## config.mk

```make
export PLATFORM = asap7
export DESIGN_NAME = ssd_scan_ctl
export DESIGN_NICKNAME = d
export VERILOG_FILES = /design/src/rtl/ssd_scan_ctl.sv
export SDC_FILE = /design/constraint.sdc
export NUM_CORES = 1
export LEC_CHECK = 0
export ABC_AREA = 1
export BUFFER_PORTS_ARGS = -buffer_cell BUFx2_ASAP7_75t_R
export CORE_MARGIN = 1
export CORE_UTILIZATION = 60
export CORNER = BC
export CTS_BUF_LIST = BUFx4_ASAP7_75t_R BUFx8_ASAP7_75t_R
export DETAILED_ROUTE_END_ITERATION = 8
export PLACE_DENSITY_LB_ADDON = 0.3
export SKIP_LAST_GASP = 1
export SLEW_MARGIN = 25
export SYNTH_ARGS = -nofsm -noshare
export SYNTH_HDL_FRONTEND = slang
export SYNTH_SLANG_ARGS = --single-unit
```

## constraint.sdc

```tcl
# times in ps, capacitances in fF
create_clock -name clk -period 220 [get_ports clk]
set_input_delay 11 -clock clk [delete_from_list [all_inputs] [get_ports clk]]
set_output_delay 11 -clock clk [all_outputs]
set_load 1 [all_outputs]
```

## src/rtl/ssd_scan_ctl.sv

```systemverilog
// Scan controller for a 4-digit common-anode display with optional leading-zero blanking.
// Outputs decode registered state only, so a load shows one cycle later; there is no backpressure.
module ssd_scan_ctl #(
  parameter int REFRESH_DIV = 100000,
  parameter int CNT_W       = 17
) (
  input  logic        clk,
  input  logic        rst_n,
  input  logic [15:0] value,
  input  logic        load,
  input  logic        blank_lz,
  output logic [3:0]  bcd,
  output logic [3:0]  ssd_ctl,
  output logic [1:0]  digit_idx,
  output logic        frame
);

  localparam logic [CNT_W-1:0] CNT_LAST = CNT_W'(REFRESH_DIV - 1);

  logic [CNT_W-1:0] cnt;
  logic [1:0]       idx;
  logic [15:0]      disp_val;
  logic             lz_en;
  logic             tick;
  logic [3:0]       blank;

  assign tick = (cnt == CNT_LAST);

  always_ff @(posedge clk) begin
    if (!rst_n) begin
      cnt      <= '0;
      idx      <= 2'd0;
      disp_val <= 16'h0000;
      lz_en    <= 1'b0;
      frame    <= 1'b0;
    end else begin
      if (load) begin
        disp_val <= value;
        lz_en    <= blank_lz;
      end
      cnt   <= tick ? '0 : cnt + 1'b1;
      if (tick) idx <= idx + 2'd1;
      // Set on the wrap from the last digit, so it is high during the first slot of the next scan.
      frame <= tick && (idx == 2'd3);
    end
  end

  // A digit is blanked only when it and every digit to its left are zero; digit 0 always shows.
  always_comb begin
    blank    = 4'b0000;
    blank[3] = lz_en && (disp_val[15:12] == 4'd0);
    blank[2] = lz_en && (disp_val[15:8]  == 8'd0);
    blank[1] = lz_en && (disp_val[15:4]  == 12'd0);
  end

  always_comb begin
    bcd = disp_val[3:0];
    case (idx)
      2'd0:    bcd = disp_val[3:0];
      2'd1:    bcd = disp_val[7:4];
      2'd2:    bcd = disp_val[11:8];
      default: bcd = disp_val[15:12];
    endcase
  end

  assign digit_idx = idx;
  assign ssd_ctl   = blank[idx] ? 4'b1111 : ~(4'b0001 << idx);

endmodule

```

; Word level (Yosys, flattened, before mapping)
; Index checks and enable logic that the tools add are counted.
[totals]
output_inout_bits = 11
input_bits = 20
reg_bits = 37
word_cells = 28
[op_classes]
reduce_logical = 9
muxes = 4
shift = 1
order_cmp = 1
bitwise = 2
addsub = 2
n_eq_ne = 4
[ops]
columns = operator, n
row1 = $add 17x1->17 const B, 1
row2 = $eq 17x17->1 const B, 1
row3 = $logic_not 12->1, 1
row4 = $pmux 4 s3, 1
row5 = $logic_not 8->1, 1
row6 = $eq 2x2->1 const B, 2
row7 = $logic_and 1x1->1, 4
row8 = $logic_not 4->1, 1
row9 = $mux 4, 1
row10 = $not 4->4, 1
row11 = $shl 1x2->4 const A, 1
row12 = $lt 2x3->1 const B, 1
row13 = $add 2x1->2 const B, 1
row14 = $bmux 1 s2, 1
row15 = $eq 2x1->1 const B, 1
row16 = $logic_not 2->1, 1
row17 = $reduce_or 2->1, 1
row18 = $mux 1, 1
row19 = $not 1->1, 1

; Longest topological paths before layout
; Gate-level depths: netlist of the first run.
[logic_depth]
depth_word = 5
ltp_mapped = 8

; Least setup slack after synthesis of the first run
; OpenSTA, ideal clock, no wires.
[synth_path]
path_kind = flip-flop to flip-flop
start = register cnt[13]
end = register cnt[11]
setup_ps = 15.1
path_slack_ps = 34.7
path_buffers = 1
period_less_slack_ps = 185.3
arrival_time_ps = 170.2
path_stages_with_launch = 9
t_required_ps = 204.9
cell_sequence = DFFHQNx1 > INVx3 > NOR2x2 > NAND2x2 > NOR2x2 > NAND2x2 > OAI21x1 > BUFx12f > AOI21x1
[synth_via]
elab_chain_cells = 2
[synth_lines]
columns = item, line
row1 = from (decl), 20  ; logic [CNT_W-1:0] cnt;
row2 = from (signal assigned), 41  ; cnt <= tick ? '0 : cnt + 1'b1;
row3 = $eq 17x17->1, 27  ; assign tick = (cnt == CNT_LAST);
row4 = $reduce_or 2->1 (no line), --
; No other way between the ends.
; A chain may end at the register's enable or synchronous reset.

; Final worst setup path of the first run
[layout_path]
start = register idx[0], in the netlist digit_idx[0]
end = output port bcd[1]
[layout_via]
elab_chain_cells = 2
[layout_lines]
columns = item, line
row1 = from (decl), 21  ; logic [1:0] idx;
row2 = from (signal assigned), 42  ; if (tick) idx <= idx + 2'd1;
row3 = "$eq 2x2->1, or another cell as far along", 58  ; case (idx)
row4 = $pmux 4 s3 *, 58
row5 = to (decl), 12  ; output logic [3:0] bcd,
; Mark *: on every way between the ends. The rest lies on a longest branch, timed or not.

==> results of run 1 <==
-- registers in the layout, summed over array words and instances, names as in the netlist --
| signal | flops |
|---|---|
| cnt | 17 |
| disp_val | 16 |
| digit_idx | 2 |
| lz_en | 1 |
| frame | 1 |
-- layout make-up --
class,instances,share of cell area
clock buffers,5,0.0136
flip-flops and latches,37,0.289
well taps,52,0.0405
inverters,36,0.0456
multi-input cells,158,0.475
clock inverters,3,0.00545
repair buffers,66,0.131
-- synthesized netlist by cell type --
cell type  instances  area share
AND4x1             2      0.0066
BUFx12f            1      0.0084
NOR3x1             8       0.041
AND3x1             3      0.0084
XNOR2x2            1      0.0051
OAI21x1            9       0.034
AO22x1             4       0.017
OA21x2            30       0.098
XOR2x2             6       0.031
INVx4              1      0.0028
NAND2x2            5       0.023
BUFx2              8       0.019
INVx3              2      0.0047
AO21x1             4       0.011
NAND3x1           10       0.051
AOI211x1           1      0.0056
INVx1             31       0.044
AND2x2            11       0.031
INVx2              2      0.0037
NOR2x2             9       0.042
OA211x2            5       0.019
AOI21x1            7       0.026
NAND2x1           22       0.062
NOR2x1            21       0.059
DFFHQNx1          37        0.35
-- per-stage QoR --
step                area, sq um  utilization  setup slack (ps)
floorplan                  31.1            -              34.7
global placement           34.1        0.682              38.4
detailed placement         34.1        0.682              35.5
CTS                        37.4        0.747              5.04
finish                     37.4        0.748              9.24
global route               37.4        0.748              3.16
-- power by group through the flow --
stage	Sequential, uW	Clock [uW]	Combinational (uW)
3_3_place_gp	278	0	59.3
4_1_cts	269	151	72.9
2_1_floorplan	277	0	48.4
6_report	269	151	73.5
5_1_grt	270	158	76.5
3_5_place_dp	278	0	59.7
-- logic make-up after synthesis --
logic type             Yosys count  synth area share
AND/OR/NAND/NOR                 91             0.325
flip-flops                      37             0.346
buffers and inverters           45            0.0819
XOR/XNOR                         7            0.0360
AO/OA/AOI/OAI                   60             0.211
-- critical path, cell delays in order (launching register included) --
cell      delay [ps]
DFFHQNx1          61
NOR2x1            41
AO21x1            25
OA21x2            17
BUFx2             13
-- metal layers --
layer  part of all wire  GRT usage
M7                    0          0
M6                    0          0
M5                0.049     0.0358
M4                0.075     0.0243
M3                 0.47      0.154
M2                 0.40      0.170
-- repair_timing --
action                                 in CTS  in global routing
setup endpoints to repair                   1                  1
hold buffers                               34                  0
gates resized for setup                     1                  0
cloned                                      0                  0
endpoints found under the hold margin      17                  0
setup buffers                               0                  1
-- cells in the final DEF (no fill, tap or decap) --
cell      Yosys  routed
BUFx2         8      64
NAND2x1      22      22
NOR2x2        9       9
OA211x2       5       5
DFFHQNx2      0       1
XNOR2x2       1       1
NOR2x1       21      21
NAND3x1      10      10
OA21x2       30      30
INVx4         1       2
INVx2         2       4
AND3x1        3       3
AO21x1        4       4
NOR3x1        8       8
AO22x1        4       4
AOI21x1       7       7
INVx3         2       2
BUFx3         0       1
NAND2x2       5       5
BUFx6f        0       1
DFFHQNx1     37      36
XOR2x2        6       6
BUFx4         0       5
AND2x2       11      11
AND4x1        2       2
OAI21x1       9       9
AOI211x1      1       1
INVx1        31      31
-- how the worst max path moves through the flow --
stage / from / to / slack, ps / cells after the start
3_5_place_dp: cnt[0] / cnt[15] / 35 / 7
5_1_grt: digit_idx[0] / bcd[0] / 3 / 4
4_1_cts: digit_idx[1] / ssd_ctl[3] / 5 / 6
6_report: digit_idx[0] / bcd[1] / 9 / 4
2_1_floorplan: cnt[13] / cnt[11] / 35 / 8
3_3_place_gp: cnt[0] / cnt[13] / 38 / 7
==> out/summary.md, run 1 <==
Route
- 0 — total DRC errors in the routed layout
- 0 — antenna viol nets, final
- 20 — detailed router's first-iteration violation count
- 241 um — Routed M3 length
- 2,163 — via count
- 508 um — Total Wirelength
- 203 um — M2 Routed Length
- 6.06 — Avg Vias per Cell
- 1.42 um — routed wire length per instance
- 2 — count of TritonRoute iterations in the first routing pass
- 38 um — M4 WL

Timing
- 0 ps — total negative slack
- 0.958 — final period utilization
- no — RSZ-0062 raised after global routing
- 4.74 GHz — achievable clock frequency
- 211 ps — min Tclk post-route
- 0 — Final Hold Fails
- 0.647 — max_slew headroom
- 3.56 ps — Clock Skew
- 113 ps — transition time at the pin with the least slew margin
- 0 — total setup violations reported at the end of the flow
- 0 — number of max-slew violations in the final report
- 4.66 ps — worst hold slack

Cells and area
- 255 — filler cell count
- 0.482 — share of cells above drive strength 1
- 0 — n_diodes
- 324 — post-layout net count
- 17.8 sq um — area taken by multi-input logic gates
- 10.8 sq um — sequential cell area
- 357 — count of non-filler cells in the finished layout
- 20.2% — layout-stage area growth over the synthesis result

Critical path
- 9 — top fanout value on the critical path
- primary output — Critical Path Sink Type
- 40 ps — worst setup slack for register-to-register paths
- 209 ps — data required time of the worst path
- cnt[16] — capture point of the worst reg-to-reg path
- 8 — number of cells on the worst reg-to-reg path
- reg -> out — type of the worst setup path
- 200 ps — signal arrival time at the worst endpoint
- cnt[13] — source of the worst register-to-register timing path
- flop — Worst setup SP type

Clocking
- 42 ps — later-pin clock latency in the skew report
- 37 — clock net sink count
- 19 ps — clock slew at reported path FFs
- built — clock tree from TritonCTS
- 5 — clock buffer count from CTS
- 2 — clk buf depth
- BUFx4 — cell chosen for the clock root
- 2 — htree depth

Hold path
- 4 — count of cells along the worst hold path
- value[2] — origin of the worst min-delay path
- in -> reg — hold crit path type
- disp_val[2] — Worst Hold End

Die
- 31 — boundary pin count
- 0.622 — initial core utilization
- 50.0 sq um — placeable core region
- 26 — num rows
- 9.20 um — horizontal die dimension
- 84.7 sq um — Total Die Area
- 9.20 um — Die Y-Extent

Logic synthesis
- 240 — count of mapped cells out of synthesis
- 0.346 — part of the Yosys area used for sequential elements
- 260 — syn nets
- 37 — number of flip-flops and latches in the synthesized netlist
- 1 — number of warning messages in the yosys log
- 25 — count of unique library cells instantiated by Yosys
- 0.130 sq um — synthesized area per cell
- 31.1 sq um — netlist area before placement

Status
- completed — status

Power and ir drop
- 0.545 — Sequential Power Share
- 494 uW — overall power consumption
- 13,200 nW/um^2 — power per standard cell area
- 0.149 — combinational share of power
- 0.306 — portion of total power attributed to the clock network
- 0.0224 uW — Lkg Pwr
- 364 uW — internal portion of total power
- 129 uW — Switching Power
- 0.262 — Net Sw Frac
- 3120 uV — maximum VDD drop

GRT
- 880 um — wire length of the first global-routing pass
- 0.0789 — GR Util All Layers
- 0 — GRT Residual Overflow
- 22 — maximum number of pins on one net before global-route repair
- 2,115 — vias in the first global route

Place
- 314 — total placed cells including tap cells
- 0.521 — final weighted congestion in routability-driven placement
- 362 um — Detail Placement HPWL
- 30 — number of port buffers

Run
- 0 — max-cap check violation count

No activity file was read; power rests on OpenSTA's default activity.
==> inputs of run 2 (changes only) <==
--- a/config.mk
+++ b/config.mk
@@ -10,11 +10,13 @@
 export CORE_MARGIN = 1
 export CORE_UTILIZATION = 60
 export CORNER = BC
-export CTS_BUF_LIST = BUFx4_ASAP7_75t_R BUFx8_ASAP7_75t_R
+export CTS_BUF_LIST = BUFx8_ASAP7_75t_R
 export DETAILED_ROUTE_END_ITERATION = 8
+export HOLD_SLACK_MARGIN = 12.0
 export PLACE_DENSITY_LB_ADDON = 0.3
 export SKIP_LAST_GASP = 1
 export SLEW_MARGIN = 25
 export SYNTH_ARGS = -nofsm -noshare
 export SYNTH_HDL_FRONTEND = slang
 export SYNTH_SLANG_ARGS = --single-unit
+export TNS_END_PERCENT = 50
==> out/summary.md, run 2 (synthesis results as in run 1) <==
Place
- 0.521 — final weighted congestion in routability-driven placement, unchanged
- 30 — number of port buffers, unchanged
- 362 um — Detail Placement HPWL, unchanged

Timing
- 0.952 — final period utilization, -0.00598
- 114 ps — transition time at the pin with the least slew margin, +0.704 ps
- 2.31 ps — Clock Skew, -1.25 ps
- 209 ps — min Tclk post-route, -1.32 ps
- 4.77 GHz — achievable clock frequency, +0.63%
- 0 — number of max-slew violations in the final report, unchanged
- 12.6 ps — worst hold slack, +7.96 ps
- 0 ps — total negative slack, unchanged
- no — RSZ-0062 raised after global routing
- 0 — total setup violations reported at the end of the flow, unchanged
- 0.645 — max_slew headroom, -0.00220
- 0 — Final Hold Fails, unchanged

Critical path
- cnt[14] — capture point of the worst reg-to-reg path
- 7 — number of cells on the worst reg-to-reg path, -1
- ssd_ctl[3] — worst setup path end
- flop — Worst setup SP type
- 198 ps — signal arrival time at the worst endpoint, about the same
- 209 ps — data required time of the worst path, about the same
- INVx2 -> NOR2x1 -> AND2x2 -> NAND3x1 -> NAND3x1 -> BUFx2 — cell chain of the critical path
- 6 — total stage count of the critical path, +2
- digit_idx[1] — Critical path origin
- primary output — Critical Path Sink Type
- cnt[4] — source of the worst register-to-register timing path
- 8 — top fanout value on the critical path, -1
- NAND3x1 — Most Frequent Cell on Critical Path
- 40 ps — worst setup slack for register-to-register paths, about the same
- DFFHQNx2 — library cell contributing the largest single delay on the critical path
- 55 ps — Crit path largest cell delay, -6 ps
- 2 — critical path buffer and inverter count, +1
- reg -> out — type of the worst setup path
- simple AND/OR/NAND/NOR gates — Largest delay share family, worst path

Route
- 36 um — M4 WL, -5.3%
- 29 — detailed router's first-iteration violation count, +45%
- 0 — total DRC errors in the routed layout, unchanged
- 6.12 — Avg Vias per Cell, +1.0%
- 0 — antenna viol nets, final, unchanged
- 2,185 — via count, +1.0%
- 208 um — M2 Routed Length, +2.5%
- 527 um — Total Wirelength, +3.7%
- 1.48 um — routed wire length per instance, +3.7%
- 3 — count of TritonRoute iterations in the first routing pass, +1
- 257 um — Routed M3 length, +6.6%

Power and ir drop
- 0.0227 uW — Lkg Pwr, +1.2%
- 3700 uV — maximum VDD drop, +18%
- 14,500 nW/um^2 — power per standard cell area, +9.8%

Die
- 84.7 sq um — Total Die Area, unchanged
- 9.20 um — horizontal die dimension, unchanged
- 0.622 — initial core utilization, unchanged
- 26 — num rows, unchanged
- 50.0 sq um — placeable core region, unchanged
- 31 — boundary pin count, unchanged
- 9.20 um — Die Y-Extent, unchanged

Hold path
- in -> reg — hold crit path type

Clocking
- BUFx8 — cell chosen for the clock root
- 0 — postcts setup bufs, unchanged
- 2 — htree depth, unchanged
- 12 ps — clock slew at reported path FFs, -7 ps
- 37 ps — later-pin clock latency in the skew report, -6 ps
- 2 — clk buf depth, unchanged
- built — clock tree from TritonCTS
- 37 — clock net sink count, unchanged
- 5 — clock buffer count from CTS, unchanged

Cells and area
- 324 — post-layout net count, unchanged
- BUFx2, DFFHQNx1, INVx1 — top library cells by usage in the layout, fill and taps aside
- 0 — n_diodes, unchanged
- 21.3% — layout-stage area growth over the synthesis result
- 17 — Largest register FFs, unchanged
- 0.482 — share of cells above drive strength 1, unchanged
- BUFx2 — most common cell after layout, fill and taps aside
- cnt — register ranked first by flip-flop count

Run
- 0 — max-cap check violation count, unchanged

GRT
- 0 — GRT Residual Overflow, unchanged
- 2,136 — vias in the first global route, +0.99%
- 22 — maximum number of pins on one net before global-route repair, unchanged
- 0.0813 — GR Util All Layers, +0.00236
- 908 um — wire length of the first global-routing pass, +3.2%

Status
- completed — status

[run 2: changes by cell type in the layout (fill, tap and decap cells not counted)]
| cell | before | now |
|---|---|---|
| BUFx4 | 5 | 0 |
| BUFx8 | 0 | 5 |
| BUFx2 | 64 | 65 |
| BUFx3 | 1 | 0 |
[run 2: worst min-delay path by stage]
stage	cells past startpoint	from	slack, ps	end
after detailed placement	2	value[2]	28	disp_val[2]
after global routing	4	value[3]	13	disp_val[3]
after CTS	4	value[1]	12	disp_val[1]
final	4	value[15]	13	disp_val[15]
after global placement	2	value[7]	28	disp_val[7]
after floorplan	1	value[10]	16	disp_val[10]
[run 2: where the power goes]
| group | total (uW) | internal (uW) | switching (uW) |
|---|---|---|---|
| logic | 74.2 | 42.5 | 31.7 |
| clock network | 202 | 109 | 93.8 |
| registers | 271 | 264 | 7.16 |
[run 2: per-stage QoR]
step	area [sq um]	utilization	power, uW	instances	setup WS (ps)
3_5_place_dp	34.1	0.682	338	314	35.5
3_3_place_gp	34.1	0.682	337	314	38.4
5_1_grt	37.8	0.755	559	357	4.37
2_1_floorplan	31.1	-	326	240	34.7
6_report	37.8	0.755	547	357	10.6
4_1_cts	37.8	0.755	548	357	6.27
[run 2: layer usage]
| metal | global-route usage | share of wire | up-vias |
|---|---|---|---|
| M1 | - | - | 897 |
| M2 | 0.176 | 0.39 | 1168 |
| M3 | 0.162 | 0.49 | 92 |
| M4 | 0.0276 | 0.068 | 28 |
| M5 | 0.0303 | 0.044 | 0 |
| M6 | 0 | 0 | 0 |
| M7 | 0 | 0 | - |
[run 2: area by class of cell]
class                           instances  area, sq um
Inverter                               36         1.71
Multi-Input combinational cell        158         17.8
Sequential cell                        37         10.8
Tap cell                               52         1.52
Timing Repair Buffer                   66         4.88
Clock inverter                          3        0.204
Fill cell                             259         12.2
Clock buffer                            5        0.875
[run 2: worst register-to-register path, stage delays in order, from the launching register on]
cell,delay [ps]
DFFHQNx1,52
NOR2x1,21
NAND2x1,19
NOR2x1,17
NAND2x2,23
INVx1,22
NAND3x1,15
AOI21x1,8
[run 2: repair_timing]
item	4_1_cts	5_1_grt
endpoints found under the hold margin	17	0
hold buffers	35	0
gates resized for setup	0	1
setup endpoints to repair	0	1
==> inputs of run 3 (changes only) <==
--- a/config.mk
+++ b/config.mk
@@ -8,7 +8,7 @@
 export ABC_AREA = 1
 export BUFFER_PORTS_ARGS = -buffer_cell BUFx2_ASAP7_75t_R
 export CORE_MARGIN = 1
-export CORE_UTILIZATION = 60
+export CORE_UTILIZATION = 54
 export CORNER = BC
 export CTS_BUF_LIST = BUFx8_ASAP7_75t_R
 export DETAILED_ROUTE_END_ITERATION = 8
==> constraint.sdc (replaced) <==
# times in ps, capacitances in fF
create_clock -name clk -period 189 [get_ports clk]
set_input_delay 9.45 -clock clk [delete_from_list [all_inputs] [get_ports clk]]
set_output_delay 9.45 -clock clk [all_outputs]
set_load 1 [all_outputs]
==> out/summary.md, run 3 (synthesis results as in run 1) <==
Power and ir drop
- 661 uW — overall power consumption, +21%
- 0.0247 uW — Lkg Pwr, +9.0%
- 6470 uV — maximum VDD drop, +75%
- 16,700 nW/um^2 — power per standard cell area, +15%

Clocking
- 5 — clock buffer count from CTS, unchanged
- 37 — clock net sink count, unchanged
- 2 — clk buf depth, unchanged
- 12 ps — clock slew at reported path FFs, about the same
- BUFx8 — cell chosen for the clock root
- built — clock tree from TritonCTS
- 0 — Post-CTS Resized, unchanged
- 0 — postcts setup bufs, unchanged
- 36 ps — later-pin clock latency in the skew report, about the same
- 2 — htree depth, unchanged

Route
- 18 — detailed router's first-iteration violation count, -38%
- 1.39 um — routed wire length per instance, -5.5%
- 5.95 — Avg Vias per Cell, -2.8%
- 4 — count of TritonRoute iterations in the first routing pass, +1
- 530 um — Total Wirelength, +0.57%
- 2,261 — via count, +3.5%
- 0 — total DRC errors in the routed layout, unchanged
- 0 — antenna viol nets, final, unchanged

Cells and area
- 305 — filler cell count, +18%
- 0.720 — Post-Route Utilization, -0.0357
- BUFx2, DFFHQNx1, INVx1 — top library cells by usage in the layout, fill and taps aside
- BUFx2 — most common cell after layout, fill and taps aside
- 345 — post-layout net count, +6.5%
- 17 — Largest register FFs, unchanged
- 27.3% — layout-stage area growth over the synthesis result
- 380 — count of non-filler cells in the finished layout, +6.4%
- 0 — n_diodes, unchanged
- 0.509 — share of cells above drive strength 1, +0.0272
- cnt — register ranked first by flip-flop count

Critical path
- 174 ps — signal arrival time at the worst endpoint, -24 ps
- primary output — Critical Path Sink Type
- 9 — top fanout value on the critical path, +1
- 180 ps — data required time of the worst path, -29 ps
- flop — Worst setup SP type
- reg -> out — type of the worst setup path

Place
- 30 — number of port buffers, unchanged
- 11.2 ps — Setup WS pre-CTS, -24.3 ps
- 378 um — Detail Placement HPWL, +4.3%
- 0.545 — final weighted congestion in routability-driven placement, +4.7%
- 326 — total placed cells including tap cells, +3.8%

Status
- completed — status

Die
- 55.1 sq um — placeable core region, +10%
- 9.59 um — Die Y-Extent, +4.2%
- 9.59 um — horizontal die dimension, +4.2%
- 92.0 sq um — Total Die Area, +8.7%
- 0.565 — initial core utilization, -0.0573
- 31 — boundary pin count, unchanged
- 27 — num rows, +3.8%

GRT
- 0.175 — M2 track demand over resource, -0.000969
- 0.0792 — GR Util All Layers, -0.00212
- 21 — maximum number of pins on one net before global-route repair, -4.5%
- 0.157 — GRT M3 Usage, -0.00483
- 0 — GRT Residual Overflow, unchanged
- M2 — most heavily used metal layer in global routing
- 2,252 — vias in the first global route, +5.4%
- 0.0265 — M4 global-route usage, -0.00112
- 928 um — wire length of the first global-routing pass, +2.2%

Timing
- 0 ps — total negative slack, unchanged
- 184 ps — min Tclk post-route
- 0 — Final Hold Fails, unchanged
- 5.44 GHz — achievable clock frequency
- 0 — number of max-slew violations in the final report, unchanged
- 61.4 ps — transition time at the pin with the least slew margin, -52.3 ps
- yes — RSZ-0062 raised after global routing
- 2.16 ps — Clock Skew, -0.149 ps
- 0.973 — final period utilization
- 0 — total setup violations reported at the end of the flow, unchanged
- 0.808 — max_slew headroom, +0.163
- 5.10 ps — smallest setup slack after layout, -5.46 ps

Run
- 0 — max-cap check violation count, unchanged

Hold path
- in -> reg — hold crit path type

[run 3: changes by cell type in the layout (fill, tap and decap cells not counted), sizes merged]
cell / before / now
INV: 39 / 38
BUF: 71 / 93
[run 3: per-layer routing]
layer  routed length [um]  vias up
M3                    253       92
M5                     21        0
M2                    214     1207
M1                      -      939
M6                      0        0
M4                     41       23
M7                      0        -
[run 3: worst max-delay path: stages, from the launching register on]
cell	delay, ps
DFFHQNx1	47
NOR2x1	35
AO21x1	25
OA21x2	17
BUFx2	13
[run 3: path summary, 6_finish.rpt]
path	startpoint	endpoint	slack (ps)	cells after the start
worst max register to register	cnt[0]	cnt[15]	13	7
worst max-delay path	digit_idx[1]	bcd[1]	5	4
worst min-delay path	value[8]	disp_val[8]	13	4
worst min register to register	cnt[11]	cnt[11]	51	3
[run 3: power by group]
part,switching (uW),total (uW),internal (uW)
logic,38.4,93.4,55.0
clock network,105,252,147
registers,8.10,315,307
[run 3: stage by stage]
stage | hold WS (ps) | cell area [sq um]
floorplan | 14.6 | 31.1
global placement | 26.1 | 35.1
detailed placement | 26.3 | 35.1
CTS | 12.2 | 39.7
global route | 12.2 | 39.7
finish | 12.8 | 39.7
[run 3: layout make-up]
type                            count  area (sq um)  area share
Inverter                           36          1.71      0.0430
Tap cell                           54          1.57      0.0397
Multi-Input combinational cell    158          17.8       0.449
Sequential cell                    37          10.8       0.272
Clock buffer                        6          1.05      0.0265
Timing Repair Buffer               87          6.62       0.167
Clock inverter                      2         0.117     0.00294
[run 3: what timing repair did]
action                                  in CTS  in global routing
endpoints found under the hold margin       17                  0
hold buffers                                46                  0
endpoints found under the setup margin       0                  1
